[src/rtl/clkdiv_pkg.sv]
// Shared definitions for the clock divider bank.
//
// Holds the default divisor width, the channel-count limit and the per-channel
// state record. The record is sized to DIV_W_MAX so a single type serves every
// DIV_W instantiation; channels keep the bits above DIV_W at zero.
package clkdiv_pkg;

    localparam int unsigned DIV_W_DEF  = 27;
    localparam int unsigned NUM_CH_MAX = 16;
    localparam int unsigned DIV_W_MAX  = 32;

    typedef logic [DIV_W_MAX-1:0] div_word_t;

    typedef struct packed {
        div_word_t cnt;  // position within the current period
        div_word_t act;  // divisor in force for the current period
        div_word_t shd;  // divisor waiting to take effect at the next wrap
    } ch_state_t;

    // Mask selecting the low w bits of a div_word_t.
    function automatic div_word_t div_mask(input int unsigned w);
        if (w >= DIV_W_MAX) begin
            return '1;
        end
        return (div_word_t'(1) << w) - div_word_t'(1);
    endfunction

endpackage

[src/rtl/clkdiv_channel.sv]
// One divider channel: counter, active divisor and shadow divisor.
//
// Ports:
//   clk_in   - clock
//   rst      - asynchronous active-low reset (already synchronised on release)
//   en       - count enable; while low the count and square wave hold
//   clr      - synchronous restart; beats en, wrap and div_load
//   div_load - strobe capturing div_val into the shadow divisor
//   div_val  - divisor to capture
//   tick     - registered one-cycle pulse per period
//   sq       - square wave, toggles on every wrap
module clkdiv_channel
    import clkdiv_pkg::*;
#(
    parameter int unsigned      DIV_W   = DIV_W_DEF,
    parameter logic [DIV_W-1:0] RST_DIV = {DIV_W{1'b1}}
) (
    input  logic             clk_in,
    input  logic             rst,
    input  logic             en,
    input  logic             clr,
    input  logic             div_load,
    input  logic [DIV_W-1:0] div_val,
    output logic             tick,
    output logic             sq
);

    localparam div_word_t CNT_MASK = div_mask(DIV_W);
    localparam div_word_t RST_WORD = div_word_t'(RST_DIV);

    ch_state_t st_q, st_d;
    logic      tick_q, tick_d;
    logic      sq_q, sq_d;
    div_word_t shd_nx;

    always_comb begin
        // A load in the same cycle as a divisor copy is forwarded, so a
        // coinciding wrap or clear picks up the new value immediately.
        shd_nx   = div_load ? div_word_t'(div_val) : st_q.shd;
        st_d     = st_q;
        st_d.shd = shd_nx;
        tick_d   = 1'b0;
        sq_d     = sq_q;
        if (clr) begin
            st_d.cnt = '0;
            st_d.act = shd_nx;
            sq_d     = 1'b0;
        end else if (!en) begin
            // Idle channel: nothing to truncate, so adopt the new divisor now.
            st_d.act = shd_nx;
        end else if (st_q.cnt == st_q.act) begin
            st_d.cnt = '0;
            st_d.act = shd_nx;
            tick_d   = 1'b1;
            sq_d     = ~sq_q;
        end else begin
            st_d.cnt = (st_q.cnt + div_word_t'(1)) & CNT_MASK;
        end
    end

    always_ff @(posedge clk_in or negedge rst) begin
        if (!rst) begin
            st_q.cnt <= '0;
            st_q.act <= RST_WORD;
            st_q.shd <= RST_WORD;
            tick_q   <= 1'b0;
            sq_q     <= 1'b0;
        end else begin
            st_q   <= st_d;
            tick_q <= tick_d;
            sq_q   <= sq_d;
        end
    end

    assign tick = tick_q;
    assign sq   = sq_q;

endmodule

[src/rtl/clock_divider_bank.sv]
// Bank of NUM_CH independent programmable clock-enable dividers.
//
// Each channel produces a one-cycle tick every act+1 cycles and a 50% square
// wave of period 2*(act+1). New divisors are shadowed and only take effect at
// a period boundary, when the channel is idle, or on sync_clr.
//
// Ports:
//   clk_in     - sole clock
//   rst        - asynchronous active-low reset; release synchronised (2 flops)
//   ch_en      - per-channel count enable
//   div_val    - per-channel divisor, channel i at [i*DIV_W +: DIV_W]
//   div_load   - per-channel strobe capturing div_val into the shadow divisor
//   sync_clr   - synchronous restart of every channel
//   tick       - per-channel period pulse
//   sq         - per-channel square wave
//   blink_mask - (CLKDIV_BLINK_EN) selects sq[i] & sq[NUM_CH-1] for blink[i]
//   blink      - (CLKDIV_BLINK_EN) registered blink output
//
// Build option: define CLKDIV_BLINK_EN to add blink_mask/blink.
module clock_divider_bank
    import clkdiv_pkg::*;
#(
    parameter int unsigned      NUM_CH  = 4,
    parameter int unsigned      DIV_W   = DIV_W_DEF,
    parameter logic [DIV_W-1:0] RST_DIV = {DIV_W{1'b1}}
) (
    input  logic                    clk_in,
    input  logic                    rst,
    input  logic [NUM_CH-1:0]       ch_en,
    input  logic [NUM_CH*DIV_W-1:0] div_val,
    input  logic [NUM_CH-1:0]       div_load,
    input  logic                    sync_clr,
`ifdef CLKDIV_BLINK_EN
    input  logic [NUM_CH-1:0]       blink_mask,
    output logic [NUM_CH-1:0]       blink,
`endif
    output logic [NUM_CH-1:0]       tick,
    output logic [NUM_CH-1:0]       sq
);

    // Reset asserts asynchronously through both stages and releases two edges
    // later, so channels leave reset cleanly aligned to clk_in.
    logic rst_meta_q, rst_sync_q;

    always_ff @(posedge clk_in or negedge rst) begin
        if (!rst) begin
            rst_meta_q <= 1'b0;
            rst_sync_q <= 1'b0;
        end else begin
            rst_meta_q <= 1'b1;
            rst_sync_q <= rst_meta_q;
        end
    end

    for (genvar i = 0; i < NUM_CH; i++) begin : g_ch
        clkdiv_channel #(
            .DIV_W   (DIV_W),
            .RST_DIV (RST_DIV)
        ) u_ch (
            .clk_in   (clk_in),
            .rst      (rst_sync_q),
            .en       (ch_en[i]),
            .clr      (sync_clr),
            .div_load (div_load[i]),
            .div_val  (div_val[i*DIV_W +: DIV_W]),
            .tick     (tick[i]),
            .sq       (sq[i])
        );
    end

`ifdef CLKDIV_BLINK_EN
    logic [NUM_CH-1:0] blink_q;

    // Masked channels blink only while the last channel's square wave is high.
    always_ff @(posedge clk_in or negedge rst_sync_q) begin
        if (!rst_sync_q) begin
            blink_q <= '0;
        end else begin
            blink_q <= (sq & ~blink_mask) | (sq & blink_mask & {NUM_CH{sq[NUM_CH-1]}});
        end
    end

    assign blink = blink_q;
`endif

endmodule

[config.mk]
export PLATFORM = asap7
export DESIGN_NAME = clock_divider_bank
export DESIGN_NICKNAME = d
export VERILOG_FILES = /design/src/rtl/clkdiv_pkg.sv /design/src/rtl/clkdiv_channel.sv /design/src/rtl/clock_divider_bank.sv
export SDC_FILE = /design/constraint.sdc
export NUM_CORES = 1
export LEC_CHECK = 0
export BUFFER_PORTS_ARGS = -buffer_cell BUFx2_ASAP7_75t_R
export CELL_PAD_IN_SITES_DETAIL_PLACEMENT = 2
export CELL_PAD_IN_SITES_GLOBAL_PLACEMENT = 2
export CORE_MARGIN = 2.5
export CORE_UTILIZATION = 48
export CORNER = TC
export CTS_BUF_LIST = BUFx2_ASAP7_75t_R BUFx4_ASAP7_75t_R BUFx8_ASAP7_75t_R
export DETAILED_ROUTE_END_ITERATION = 6
export PLACE_DENSITY = 0.95
export SYNTH_ARGS = -nofsm -noshare
export SYNTH_HDL_FRONTEND = slang
export SYNTH_HIERARCHICAL = 1
export SYNTH_MINIMUM_KEEP_SIZE = 0
export SYNTH_SLANG_ARGS = --single-unit
[constraint.sdc]
# times in ps, capacitances in fF
create_clock -name clk_in -period 1650 [get_ports clk_in]
set_input_delay 82.5 -clock clk_in [delete_from_list [all_inputs] [get_ports clk_in]]
set_output_delay 82.5 -clock clk_in [all_outputs]
set_load 1 [all_outputs]
[asap7_excerpts/config.mk]
# Excerpt of asap7/config.mk
# A value set with ?= is a default, which the design's own settings replace.
export DONT_USE_CELLS          = *x1p*_ASAP7* *xp*_ASAP7*
export DONT_USE_CELLS          += SDF* ICG*
export IO_PLACER_H             ?= M4
export IO_PLACER_V             ?= M5
export PLACE_DENSITY ?= 0.60
export MIN_ROUTING_LAYER       ?= M2
export MIN_CLK_ROUTING_LAYER   ?= M4
export MAX_ROUTING_LAYER       ?= M7
[asap7_excerpts/tech.lef]
# Excerpt of asap7/lef/asap7_tech_1x_201209.lef
LAYER M1
  TYPE ROUTING ;
  DIRECTION VERTICAL ;
  PITCH 0.036 ;
  WIDTH 0.018 ;
END M1
LAYER M2
  TYPE ROUTING ;
  DIRECTION HORIZONTAL ;
  WIDTH 0.018 ;
  PITCH 0.045 0.036 ;
END M2
LAYER M3
  TYPE ROUTING ;
  DIRECTION VERTICAL ;
  PITCH 0.036 ;
  WIDTH 0.018 ;
END M3
LAYER M4
  TYPE ROUTING ;
  DIRECTION HORIZONTAL ;
  PITCH 0.048 ;
  WIDTH 0.024 ;
END M4
LAYER M5
  TYPE ROUTING ;
  DIRECTION VERTICAL ;
  PITCH 0.048 ;
  WIDTH 0.024 ;
END M5
LAYER M6
  TYPE ROUTING ;
  DIRECTION HORIZONTAL ;
  PITCH 0.064 ;
  WIDTH 0.032 ;
END M6
LAYER M7
  TYPE ROUTING ;
  DIRECTION VERTICAL ;
  PITCH 0.064 ;
  WIDTH 0.032 ;
  TYPE ROUTING ;
  DIRECTION VERTICAL ;
END M7
# Excerpt of asap7/lef/asap7sc7p5t_28_R_1x_220121a.lef
SITE asap7sc7p5t
  CLASS CORE ;
  SIZE 0.054 BY 0.270 ;
END asap7sc7p5t
[asap7_excerpts/setRC.tcl]
# Excerpt of asap7/setRC.tcl
# Resistance in kohm and capacitance in fF, per um of wire. Final timing uses extracted values instead.
set_layer_rc -layer M2 -resistance 4.62311E-02 -capacitance 1.84542E-01
set_layer_rc -layer M3 -resistance 3.63251E-02 -capacitance 1.53955E-01
set_layer_rc -layer M4 -resistance 2.03083E-02 -capacitance 1.89434E-01
set_layer_rc -layer M5 -resistance 1.93005E-02 -capacitance 1.71593E-01
set_layer_rc -layer M6 -resistance 1.18619E-02 -capacitance 1.76146E-01
set_layer_rc -layer M7 -resistance 1.25311E-02 -capacitance 1.47030E-01
set_wire_rc -signal -resistance 3.23151E-02 -capacitance 1.73323E-01
set_wire_rc -clock -resistance 5.13971E-02 -capacitance 1.44549E-01
[asap7_excerpts/cells.lib]
/* Excerpt of the cell library that the flow read, with its values unchanged. Cells: for some kinds
   of gate, the type with the most instances after synthesis of the first run. Some cells of the
   worst setup path after layout of the first run are included. Some of that path's arcs have their
   delay table, in full. Of an arc's conditions, only those that set its delay on the path are kept.
   Units and nominal conditions, the same in each file, are given once. Other cells, attributes and
   tables are omitted. */
/* asap7/lib/NLDM/asap7sc7p5t_AO_RVT_TT_nldm_211120.lib.gz */
library (asap7sc7p5t_AO_RVT_TT_nldm_211120) {
  delay_model : table_lookup;
  capacitive_load_unit (1,ff);
  leakage_power_unit : "1pW";
  time_unit : "1ps";
  voltage_unit : "1V";
  input_threshold_pct_fall : 50;
  input_threshold_pct_rise : 50;
  nom_temperature : 25;
  nom_voltage : 0.7;
  output_threshold_pct_fall : 50;
  output_threshold_pct_rise : 50;
  slew_lower_threshold_pct_fall : 10;
  slew_lower_threshold_pct_rise : 10;
  slew_upper_threshold_pct_fall : 90;
  slew_upper_threshold_pct_rise : 90;
  operating_conditions (PVT_0P7V_25C) {
    process : 1;
    temperature : 25;
    voltage : 0.7;
  }
  cell (AO21x2_ASAP7_75t_R) {
    area : 0.10206;
    leakage_power () {
      value : 173.034;
    }
    pin (Y) {
      direction : output;
      function : "(A1 * A2) + (B)";
    }
    pin (A1) {
      direction : input;
      capacitance : 0.556339;
    }
    pin (A2) {
      direction : input;
      capacitance : 0.5718;
    }
    pin (B) {
      direction : input;
      capacitance : 0.572446;
    }
  }
}
/* asap7/lib/NLDM/asap7sc7p5t_OA_RVT_TT_nldm_211120.lib.gz */
library (asap7sc7p5t_OA_RVT_TT_nldm_211120) {
  cell (OA21x2_ASAP7_75t_R) {
    area : 0.10206;
    leakage_power () {
      value : 177.822;
    }
    pin (Y) {
      direction : output;
      function : "(A1 * B) + (A2 * B)";
    }
    pin (A1) {
      direction : input;
      capacitance : 0.554684;
    }
    pin (A2) {
      direction : input;
      capacitance : 0.584891;
    }
    pin (B) {
      direction : input;
      capacitance : 0.572654;
    }
  }
}
/* asap7/lib/NLDM/asap7sc7p5t_SEQ_RVT_TT_nldm_220123.lib */
library (asap7sc7p5t_SEQ_RVT_TT_nldm_220123) {
  lu_table_template (delay_template_7x7) {
    variable_1 : input_net_transition;
    variable_2 : total_output_net_capacitance;
  }
  cell (DFFASRHQNx1_ASAP7_75t_R) {
    area : 0.37908;
    leakage_power () {
      value : 288.555;
    }
    pin (QN) {
      direction : output;
      function : "IQN";
      timing () {
        related_pin : "CLK";
        timing_sense : non_unate;
        timing_type : rising_edge;
        cell_fall (delay_template_7x7) {
          index_1 ("5, 10, 20, 40, 80, 160, 320");
          index_2 ("0.72, 1.44, 2.88, 5.76, 11.52, 23.04, 46.08");
          values ( \
            "52.3163, 58.133, 67.2161, 80.6453, 102.26, 141.037, 216.121", \
            "54.0278, 59.8579, 68.9454, 82.3745, 103.994, 142.767, 217.848", \
            "57.3852, 63.2169, 72.3062, 85.7377, 107.359, 146.133, 221.215", \
            "63.0432, 68.8819, 77.9739, 91.4094, 113.046, 151.79, 226.828", \
            "71.2421, 77.1001, 86.1947, 99.6339, 121.274, 160.028, 235.072", \
            "82.509, 88.3227, 97.4044, 110.844, 132.466, 171.227, 246.26", \
            "97.6352, 103.419, 112.47, 125.896, 147.549, 186.348, 261.403" \
          );
        }
      }
    }
    pin (CLK) {
      direction : input;
      capacitance : 0.462899;
    }
    pin (D) {
      direction : input;
      capacitance : 0.561679;
    }
    pin (RESETN) {
      direction : input;
      capacitance : 0.73979;
    }
    pin (SETN) {
      direction : input;
      capacitance : 1.07945;
    }
    ff (IQN,IQNN) {
      clear : "!SETN";
      clocked_on : "CLK";
      next_state : "!D";
      preset : "!RESETN";
    }
  }
}
/* asap7/lib/NLDM/asap7sc7p5t_SIMPLE_RVT_TT_nldm_211120.lib.gz */
library (asap7sc7p5t_SIMPLE_RVT_TT_nldm_211120) {
  lu_table_template (delay_template_7x7_x1) {
    variable_1 : input_net_transition;
    variable_2 : total_output_net_capacitance;
  }
  cell (NAND2x1_ASAP7_75t_R) {
    area : 0.08748;
    leakage_power () {
      value : 91.2355;
    }
    pin (Y) {
      direction : output;
      function : "(!A) + (!B)";
    }
    pin (A) {
      direction : input;
      capacitance : 0.990183;
    }
    pin (B) {
      direction : input;
      capacitance : 0.990331;
    }
  }
  cell (NOR2x1_ASAP7_75t_R) {
    area : 0.08748;
    leakage_power () {
      value : 82.0628;
    }
    pin (Y) {
      direction : output;
      function : "(!A * !B)";
    }
    pin (A) {
      direction : input;
      capacitance : 1.00136;
    }
    pin (B) {
      direction : input;
      capacitance : 1.01718;
    }
  }
  cell (XNOR2x2_ASAP7_75t_R) {
    area : 0.16038;
    pin (Y) {
      direction : output;
      function : "(A * B) + (!A * !B)";
      timing () {
        related_pin : "A";
        timing_sense : negative_unate;
        timing_type : combinational;
        when : "!B";
        cell_rise (delay_template_7x7_x1) {
          index_1 ("5, 10, 20, 40, 80, 160, 320");
          index_2 ("1.44, 2.88, 5.76, 11.52, 23.04, 46.08, 92.16");
          values ( \
            "28.9337, 32.2517, 38.2546, 49.8189, 72.6851, 118.278, 209.394", \
            "30.276, 33.5852, 39.6059, 51.1662, 74.0161, 119.601, 210.722", \
            "32.8098, 36.1155, 42.1273, 53.6845, 76.5503, 122.143, 213.258", \
            "36.9053, 40.2208, 46.2383, 57.7968, 80.6537, 126.248, 217.367", \
            "42.6232, 45.9272, 51.9456, 63.5697, 86.4447, 132.03, 223.129", \
            "50.4936, 53.8069, 59.8415, 71.4536, 94.323, 139.968, 231.065", \
            "61.3151, 64.664, 70.7141, 82.2829, 105.116, 150.627, 241.484" \
          );
        }
      }
    }
    pin (A) {
      direction : input;
      capacitance : 0.972655;
    }
    pin (B) {
      direction : input;
      capacitance : 0.940348;
    }
  }
}
# --- The excerpt's cells in the synthesized netlist of the first run ---
synth_cell_usage:
  columns: ["lib_cell", "count", "total_area_um2"]
  rows:
  - ["DFFASRHQNx1", 374, 141.776]
  - ["NAND2x1", 152, 13.297]
  - ["NOR2x1", 148, 12.947]
  - ["OA21x2", 108, 11.022]
  - ["AO21x2", 100, 10.206]
  - ["XNOR2x2", 80, 12.830]
  - ["other types (29)", 599, 57.751]
  - ["total", 1561, 259.830]

# --- Slew, load and delay along the final worst setup path of the first run ---
# With extracted wires. A load is pins plus wire; the timer also models wire resistance, so a delay can differ from the table's value at that load.
layout_launch:
  path_type: "reg-to-reg"
  launch_clock_arrival_ps: 85.0
layout_arcs:
  columns: ["lib_cell", "pins", "edges", "input_wire_delay_ps", "input_transition_ps", "fanout", "load_fF", "arc_delay_ps", "t_out_ps"]
  rows:
  - ["DFFASRHQNx1", "CLK->QN", "rise->fall", 0.0, 15.8, 6, 5.16, 80.9, 165.9]
  - ["XNOR2x2", "A->Y", "fall->rise", 0.8, 55.6, 1, 0.74, 37.5, 204.3]
  - ["AND4x1", "B->Y", "rise->rise", 0.1, 10.4, 1, 0.64, 28.7, 233.0]
  - ["AND5x1", "E->Y", "rise->rise", 0.1, 13.8, 2, 1.38, 44.3, 277.4]
  - ["AND4x1", "C->Y", "rise->rise", 0.1, 21.7, 3, 2.35, 40.7, 318.2]
  - ["AO21x2", "A2->Y", "rise->rise", 0.1, 29.0, 52, 47.01, 104.8, 423.2]
  - ["AND2x2", "B->Y", "rise->rise", 27.0, 246.0, 1, 0.67, 48.3, 498.5]
  - ["AO21x1", "B->Y", "rise->rise", 0.0, 15.5, 1, 0.71, 17.1, 515.6]
layout_capture:
  t_arrival_ps: 515.6
  required_time_ps: 1717.4
  setup_slack_ps: 1201.7

==> metrics.yaml, run 1 <==
drc: 0
rsz0062_at_grt: "false"
synth_compound_area_share_pct: 12.88
ys_seq_elements: 374
routed_wl_mm: 5.960
grt_pass1_wl_mm: 9.135
timing.final.ws_setup_ps: 1202
cts-root-buf: "BUFx8"
port_buffers: 126
postCtsSetupBuffers: 0
grt_max_degree: 94
crit_path_start_kind: "register"
layout-drive-gt1-share_pct: 31.63
vdd_ir_drop_max_mv: 0.5678
synth_comb_area_leader: "simple AND/OR/NAND/NOR gates"
utilization_pct: 55.46
ctsResizeCount: 0
synth_top_area_share_pct: 54.56
antenna-diode-count: 0
final_nets: 2163
reg2reg_depth: 7
core_area_um2: 532.9
post-place-ws_ps: 1207
n_fill_cell: 3313
clk_latency_ps: 87
cp.required_ps: 1717
dpl.cell_count: 2164
drt-pass1-iter-count: 4
finalHoldViolCount: 0
overflow: 0
crit_arrival_ps: 516
synthFlopType: "DFFASRHQNx1"
rr_endpoint: "g_ch[3].u_ch/st_q[33]"
p_leak_nw: 189.4
yosys_warnings: 36
cts.htree.levels: 2
crit_type: "register to register"
status: "finished clean"
ant_nets: 0
synth-simple-area-share_pct: 21.48
die_area_um2: 799.0
ios: 127
synth_xor_area_share_pct: 6.689
path_max_fanout: 52
stdcell_count: 2244
wl_per_cell_um: 2.656
vias: 16350
cts.sinks: 374
min_period_ps: 448.3
finClkSkew_ps: 6.297
place_area_um2: 282.9
slew_headroom_pct: 21.26
cts_buffers: 45
drt_iter0_drc: 421
clk_pin_slew_ps: 16
synth_top_area_cell: "DFFASRHQNx1"
synth.top_cells.by_count: "DFFASRHQNx1, NAND2x1, NOR2x1"
gp_congestion: 0.5702
grtUsageTotal_pct: 8.811
dp_hpwl_mm: 4.114
synth.distinct_cells: 35
first_global_vias: 16110
final.setup.tns_ps: 0
synthToLayoutAreaGrowth_pct: 13.75
timing.fmax_ghz: 2.231
synthCells: 1561
cts_tree: "done"
powerDensity_nw_per_um2: 1796
drv_slew: 0
reg2reg_slack_ps: 1202
netlist_area_um2: 259.8
post-route-period-util_pct: 27.17
synth-async-reset-ratio_pct: 100.0
initial_core_util_pct: 48.76
cts_buffer_depth: 3
synth.most_common_cell: "DFFASRHQNx1"
end_kind: "register"
synthAdderAreaFrac_pct: 0
setup_viol: 0
design_area_um2: 295.6
maxCapViolCount: 0
dieWidth_um: 28.27
avgSynthCellArea_um2: 0.1665
viasPerCell: 7.288
rr_startpoint: "g_ch[3].u_ch/st_q[64]"
tightest_slew_ps: 252.0
num_rows: 85
die_h_um: 28.27
yosysSeqAreaShare_pct: 54.56
worstHoldPathType: "input port to async pin"
synth.area.top_cells: "DFFASRHQNx1, NAND2x1, NOR2x1"
[placed cells by master, fill, tap and decap left out, types with 6 or more instances in the layout]
master and count:
TIEHIx1 375, DFFASRHQNx1 374, NAND2x1 152, NOR2x1 148, BUFx2 136, OA21x2 108, AO21x2 104, XNOR2x2 80
AND3x1 80, INVx1 65, BUFx8 64, OR3x1 60, AO21x1 56, AND2x2 48, OR2x2 36, AND4x1 28
OR4x1 24, XOR2x2 24, OAI21x1 20, AOI22x1 12, OA222x2 8, AND5x1 8, AND3x2 8, OR5x1 8
OR3x2 8, INVx2 6
[per-stage QoR]
stage,hold slack (ps),power (mW)
2_1_floorplan,51.35,0.2903
3_3_place_gp,52.29,0.2989
3_5_place_dp,52.46,0.3011
4_1_cts,9.965,0.5318
5_1_grt,7.520,0.5460
6_report,13.93,0.5309
[timing repair]
item                       4_1_cts  5_1_grt
setup endpoints to repair        0        0
hold endpoints to repair         2        0
hold buffers                     2        0
[cell type report]
class,count,area (um2),area share (%)
multi-input cells,1044,106.7,36.11
tie cells,375,16.40,5.550
flip-flops and latches,374,141.8,47.97
repair buffers,134,10.32,3.492
inverters,70,3.281,1.110
well taps,170,4.957,1.677
clock buffers,72,11.78,3.986
clock inverters,5,0.3208,0.1085
[logic make-up (layout without fill, tap and decap cells)]
kind of cell | count (synthesis) | after routing
AOI/OAI and AO/OA | 320 | 320
other | 5 | 375
and+or+nand+nor | 616 | 616
DFF | 374 | 374
buffers and inverters | 138 | 281
xor gates and xnor gates | 108 | 108
[how the worst max path moves through the flow]
stage | start | to
after global placement | sync_clr | g_ch[1].u_ch/st_q[80]
after detailed placement | sync_clr | g_ch[3].u_ch/st_q[80]
after global routing | g_ch[3].u_ch/st_q[64] | g_ch[3].u_ch/st_q[33]
after CTS | g_ch[0].u_ch/st_q[78] | g_ch[0].u_ch/st_q[36]
after floorplan | rst_sync_q | g_ch[0].u_ch/st_q[0]
final | g_ch[3].u_ch/st_q[64] | g_ch[3].u_ch/st_q[33]
[sequential cells by signal (all words and copies together) (netlist names)]
register	flops
g_ch.u_ch/st_q	364
g_ch.u_ch/sq	4
g_ch.u_ch/tick	4
rst_meta_q	1
rst_sync_q	1
[metal layers]
| metal | GRT usage, % | vias to the layer above | wire, um |
|---|---|---|---|
| M1 | - | 5823 | - |
| M2 | 18.21 | 9519 | 2053 |
| M3 | 19.51 | 850 | 3188 |
| M4 | 2.523 | 162 | 485 |
| M5 | 2.457 | 0 | 232 |
| M6 | 0 | 0 | 0 |
| M7 | 0 | - | 0 |
[worst max-delay path, stage by stage (launching register included)]
cell and delay (ps):
DFFASRHQNx1 81, XNOR2x2 38, AND4x1 29, AND5x1 44, AND4x1 41, AO21x2 105
AND2x2 48, AO21x1 17
[power by group]
group | total (mW) | switching [mW] | internal, mW
sequential | 0.224 | 0.0133 | 0.211
combinational | 0.0749 | 0.0393 | 0.0355
clock | 0.232 | 0.0960 | 0.136
Note: power is estimated with default switching activity, not from simulation.
==> run 2: changes to the inputs <==
Settings changed: CORE_UTILIZATION 48 to 40, PLACE_DENSITY 0.95 to 0.88.
Clock period 1650 ps to 370 ps, I/O delays scaled along.
==> run 2 against run 1 <==
The run now ends with negative setup slack unresolved. Sequential share of layout area is 5.3 points lower. Core utilization shrank 3.4 points. Flip-flop and latch count is the same. Non-clock buffer count is 448 higher. Critical path depth increased by 1. Critical path type unchanged. Highest routed layer unchanged. Design area increased by 13%. Die area is 16% higher. Register-to-register slack lost 1200 ps. Wire length rose by 48%. Clock power grew to 4.7 times the previous value.
==> metrics.yaml, run 2 (same netlist as run 1, synthesis figures left out) <==
cts_tree: "done"  # unchanged
cp.required_ps: 451  # was 1717 ps
cts.sinks: 374  # unchanged
cpPeakStageDelay_ps: 76  # was 105 ps
path_cells: "XNOR2x2 -> AND4x1 -> AND5x1 -> AND4x2 -> AO21x2 -> BUFx10 -> NOR2x1 -> AO21x2"  # was XNOR2x2 -> AND4x1 -> AND5x1 -> AND4x1 -> AO21x2 -> AND2x2 -> AO21x1
timing.critical_path.buf_inv: 1  # was 0
setup_viol: 42  # was 0
ios: 127  # unchanged
timing.fmax_ghz: 2.666  # was 2.231 GHz
initial_core_util_pct: 40.68  # was 48.76%
ant_nets: 0  # unchanged
cts_buffers: 47  # was 45
violations: "negative setup slack"
finClkSkew_ps: 7.503  # was 6.297 ps
tightest_slew_ps: 276.3  # was 252.0 ps
largest-register: "g_ch.u_ch/st_q"  # unchanged
grt_pass1_wl_mm: 12.21  # was 9.135 mm
cts_buffer_depth: 3  # unchanged
clk_latency_ps: 90  # was 87 ps
port_buffers: 126  # unchanged
crit_arrival_ps: 456  # was 516 ps
drc: 0  # unchanged
drt-pass1-iter-count: 4  # unchanged
p_leak_nw: 230.5  # was 189.4 nW
min_from: "div_val[87]"
min_period_ps: 375.0  # was 448.3 ps
cts.htree.levels: 2  # unchanged
crit_top_cell: "AO21x2"  # was AND4x1
viasPerCell: 7.422  # was 7.288
cp_top_family: "simple AND/OR/NAND/NOR gates"  # unchanged
slew_headroom_pct: 13.64  # was 21.26%
largest_reg_flops: 364  # unchanged
dp_hpwl_mm: 4.241  # was 4.114 mm
fin_hold_ws_ps: 4.925  # was 13.93 ps
ff_latch_area_um2: 141.8  # unchanged
num_rows: 93  # was 85
maxCapViolCount: 0  # unchanged
core_area_um2: 638.6  # was 532.9 um2
timing.final.ws_setup_ps: -5.040  # was 1202 ps
drt_iter0_drc: 473  # was 421
die_h_um: 30.49  # was 28.27 um
vdd_ir_drop_max_mv: 2.473  # was 0.5678 mV
crit_path_start_kind: "register"  # unchanged
n_fill_cell: 4141  # was 3313
grtUsageTotal_pct: 10.43  # was 8.811%
synthToLayoutAreaGrowth_pct: 28.01  # was 13.75%
end_kind: "register"  # unchanged
dieWidth_um: 30.49  # was 28.27 um
rsz0062_at_grt: "true"  # was false
multi_input_area_um2: 107.0  # was 106.7 um2
rr_startpoint: "g_ch[0].u_ch/st_q[64]"  # was g_ch[3].u_ch/st_q[64]
antenna-diode-count: 0  # unchanged
stdcell_count: 2762  # was 2244
grt_max_degree: 83  # was 94
powerDensity_nw_per_um2: 7691  # was 1796 nW/um2
post-route-period-util_pct: 101.4  # was 27.17%
cp_slowest_cell: "DFFASRHQNx1"  # was AO21x2
vias: 20500  # was 16350
first_global_vias: 18900  # was 16110
startpoint: "g_ch[0].u_ch/st_q[64]"  # was g_ch[3].u_ch/st_q[64]
final_cell_mix: "BUFx2, TIEHIx1, DFFASRHQNx1"  # was TIEHIx1, DFFASRHQNx1, NAND2x1
final_nets: 2613  # was 2163
cts-root-buf: "BUFx8"  # unchanged
layout-drive-gt1-share_pct: 44.09  # was 31.63%
path_max_fanout: 42  # was 52
routed_wl_mm: 8.830  # was 5.960 mm
drv_slew: 0  # unchanged
wl_per_cell_um: 3.197  # was 2.656 um
worstHoldPathType: "input port to register"  # was input port to async pin
final_common_cell: "BUFx2"  # was TIEHIx1
status: "finished, violations left"  # was finished clean
dpl.cell_count: 2309  # was 2164
die_area_um2: 929.4  # was 799.0 um2
crit_type: "register to register"  # unchanged
finalHoldViolCount: 0  # unchanged
clk_pin_slew_ps: 20  # was 16 ps
gp_congestion: 0.5451  # was 0.5702
overflow: 0  # unchanged
[run 2: cell types whose count changed in the layout (fill, tap and decap cells not counted), sizes merged]
cell  previous run  this run
BUF            206       654
INV             75        82
[run 2: path summary, 6_finish.rpt]
check / end / slack (ps) / cells past startpoint
hold reg to reg: g_ch[3].u_ch/st_q[29] / 53 / 1
setup / recovery: g_ch[0].u_ch/st_q[54] / -5 / 8
setup reg to reg: g_ch[0].u_ch/st_q[54] / -5 / 8
min in group asynchronous: rst_meta_q / 14 / 7
hold / removal: g_ch[3].u_ch/st_q[6] / 5 / 5
max in group asynchronous: g_ch[3].u_ch/st_q[56] / 64 / 2
[run 2: area by class of cell]
class / count / share of cell area [%]
Clock buffer: 72 / 3.542
Clock inverter: 12 / 0.2236
Multi-Input combinational cell: 1044 / 32.16
Sequential cell: 374 / 42.63
Tie cell: 375 / 4.932
Inverter: 70 / 0.9907
Timing Repair Buffer: 582 / 13.48
Tap cell: 233 / 2.043
[run 2: power by group]
group / internal, mW / leakage (nW) / total, mW / switching (mW)
clock network: 0.612 / 16.5 / 1.10 / 0.487
registers: 0.939 / 61.8 / 1.01 / 0.0687
logic: 0.226 / 152 / 0.452 / 0.225
total: 1.78 / 230 / 2.56 / 0.781
[run 2: repair_timing]
item | in CTS | in global routing
setup buffers | 0 | 6
setup endpoints to repair | 0 | 41
endpoints found under the hold margin | 263 | 4
hold buffers | 359 | 4
resized for setup | 0 | 6
[run 2: layer usage]
layer | wire (um) | up-vias | track usage, %
M1 | - | 6730 | -
M2 | 2929 | 11980 | 22.12
M3 | 4737 | 1585 | 23.30
M4 | 879 | 205 | 2.612
M5 | 284 | 0 | 2.312
M6 | 0 | 0 | 0
M7 | 0 | - | 0
[run 2: worst register-to-register path: cells and delay by family (launching register included)]
kind	cells	stage delay, ps
XOR/XNOR	1	37
AND/OR/NAND/NOR	4	168
AO/OA/AOI/OAI	2	57
flip-flops	1	76
buffers and inverters	1	30
[run 2: metrics by stage]
step | util [%] | total power [mW] | setup TNS, ps | worst slack, ps | cell area [um2]
after floorplan | - | 1.292 | 0 | 24.08 | 276.3
after global placement | 45.84 | 1.348 | 0 | 23.08 | 292.8
after detailed placement | 45.84 | 1.357 | 0 | 15.94 | 292.8
after CTS | 51.90 | 2.481 | 0 | 9.617 | 331.5
after global routing | 52.08 | 2.614 | -175.3 | -7.929 | 332.6
final | 52.08 | 2.558 | -96.93 | -5.040 | 332.6
==> run 3: changes to the inputs <==
==> constraint.sdc (replaced) <==
# times in ps, capacitances in fF
create_clock -name clk_in -period 370 [get_ports clk_in]
set_input_delay 74 -clock clk_in [delete_from_list [all_inputs] [get_ports clk_in]]
set_output_delay 74 -clock clk_in [all_outputs]
set_load 1 [all_outputs]
==> run 3 against run 2 <==
The run now ends clean. Via count shrank 19%. Sequential share of layout area is 3.7 points higher. Register-to-register slack improved by 11 ps. Power shrank 7.7%. Critical path type unchanged. Critical endpoint is now g_ch[1].u_ch/st_q[56]. Largest cell class unchanged. Largest power group unchanged.
==> metrics.yaml, run 3 (same netlist as run 1, synthesis figures left out) <==
drc: 0  # unchanged
setup_viol: 0  # was 42
drv_slew: 0  # unchanged
cts_tree: "done"  # unchanged
viasPerCell: 6.879  # was 7.422
ant_nets: 0  # unchanged
multi_input_area_um2: 106.8  # was 107.0 um2
grt_max_degree: 78  # was 83
timing.final.ws_setup_ps: 5.643  # was -5.040 ps
cts.sinks: 374  # unchanged
vdd_ir_drop_max_mv: 2.670  # was 2.473 mV
dp_hpwl_mm: 4.291  # was 4.241 mm
tightest_slew_ps: 160.5  # was 276.3 ps
largest_reg_flops: 364  # unchanged
crit_arrival_ps: 445  # was 456 ps
wl_per_cell_um: 2.421  # was 3.197 um
core_area_um2: 638.6  # unchanged
clk_pin_slew_ps: 16  # was 20 ps
final_nets: 2259  # was 2613
final_common_cell: "TIEHIx1"  # was BUFx2
antenna-diode-count: 0  # unchanged
grt_pass1_wl_mm: 9.033  # was 12.21 mm
stdcell_count: 2408  # was 2762
rsz0062_at_grt: "true"  # unchanged
status: "finished clean"  # was finished, violations left
largest-register: "g_ch.u_ch/st_q"  # unchanged
ctsResizeCount: 0  # unchanged
final_cell_mix: "TIEHIx1, DFFASRHQNx1, NAND2x1"  # was BUFx2, TIEHIx1, DFFASRHQNx1
drt-pass1-iter-count: 4  # unchanged
cts-root-buf: "BUFx8"  # unchanged
grtUsageTotal_pct: 7.415  # was 10.43%
drt_iter0_drc: 440  # was 473
initial_core_util_pct: 40.68  # unchanged
cp.required_ps: 451  # about the same
overflow: 0  # unchanged
maxCapViolCount: 0  # unchanged
vias: 16570  # was 20500
power.total_mw: 2.361  # was 2.558 mW
layout-drive-gt1-share_pct: 34.71  # was 44.09%
crit_type: "register to register"  # unchanged
n_fill_cell: 3877  # was 4141
cts.htree.levels: 2  # unchanged
post-route-period-util_pct: 98.47  # was 101.4%
post-place-ws_ps: -0.4288  # was 15.94 ps
num_rows: 93  # unchanged
synthToLayoutAreaGrowth_pct: 17.90  # was 28.01%
clk_latency_ps: 88  # was 90 ps
finClkSkew_ps: 6.086  # was 7.503 ps
worstHoldPathType: "input port to register"  # unchanged
path_max_fanout: 12  # was 42
cts_buffers: 47  # unchanged
min_period_ps: 364.4  # was 375.0 ps
cts_buffer_depth: 3  # unchanged
timing.fmax_ghz: 2.745  # was 2.666 GHz
powerDensity_nw_per_um2: 7708  # was 7691 nW/um2
utilization_pct: 47.97  # was 52.08%
finalHoldViolCount: 0  # unchanged
crit_path_start_kind: "register"  # unchanged
end_kind: "register"  # unchanged
port_buffers: 126  # unchanged
die_area_um2: 929.4  # unchanged
first_global_vias: 16390  # was 18900
slew_headroom_pct: 49.84  # was 13.64%
dpl.cell_count: 2318  # was 2309
die_h_um: 30.49  # unchanged
p_leak_nw: 205.8  # was 230.5 nW
dieWidth_um: 30.49  # unchanged
routed_wl_mm: 5.830  # was 8.830 mm
ff_latch_area_um2: 141.8  # unchanged
ios: 127  # unchanged
gp_congestion: 0.5491  # was 0.5451
==> run 3: path summary, 6_finish.rpt <==
check                           slack (ps)                     to  cells past startpoint                  start
worst max-delay path                     6  g_ch[1].u_ch/st_q[56]                      8  g_ch[1].u_ch/st_q[79]
worst min-delay path                    10  g_ch[1].u_ch/st_q[13]                      2            div_val[40]
worst max register to register           6  g_ch[1].u_ch/st_q[56]                      8  g_ch[1].u_ch/st_q[79]
worst min register to register          52             rst_sync_q                      1             rst_meta_q
max in group asynchronous              125   g_ch[3].u_ch/st_q[7]                      2             rst_sync_q
min in group asynchronous               23             rst_sync_q                      4                    rst
==> run 3: where the power goes <==
part / switching, mW / total, mW / internal [mW]
clock network: 0.442 / 1.02 / 0.577
logic: 0.175 / 0.344 / 0.168
registers: 0.0585 / 0.998 / 0.940
total: 0.676 / 2.36 / 1.68
==> run 3: per-layer routing <==
metal,global-route usage (%),vias to the layer above,wire [um]
M1,-,6022,-
M2,15.58,9681,2091
M3,16.04,719,3054
M4,2.513,143,478
M5,1.844,0,205
M6,0,0,0
M7,0,-,0
==> run 3: critical path: stages (launching register included) <==
cell         delay (ps)
DFFASRHQNx1          79
XNOR2x2              37
AND4x1               33
AND5x1               45
AND4x1               41
AO21x2               36
BUFx3                37
NOR2x1               16
AO21x2               28
==> run 3: area by class of cell <==
class,count,area share (%)
repair buffers,227,6.287
multi-input cells,1045,34.87
tie cells,375,5.354
clock inverters,11,0.2475
well taps,233,2.218
inverters,70,1.076
clock buffers,73,3.670
flip-flops and latches,374,46.28
==> run 3: what timing repair did <==
action                                  4_1_cts  5_1_grt
hold endpoints to repair                      2        0
setup buffers                                 0        2
endpoints found under the setup margin        0       25
hold buffers                                  3        0
==> run 3: through the flow <==
stage / hold slack [ps] / cell area [um2] / TNS, ps
2_1_floorplan: 51.35 / 276.3 / 0
3_3_place_gp: 52.08 / 293.9 / 0
3_5_place_dp: 52.43 / 293.9 / -0.4288
4_1_cts: 2.982 / 306.1 / 0
5_1_grt: 1.650 / 306.3 / -4.568
6_report: 9.680 / 306.3 / 0
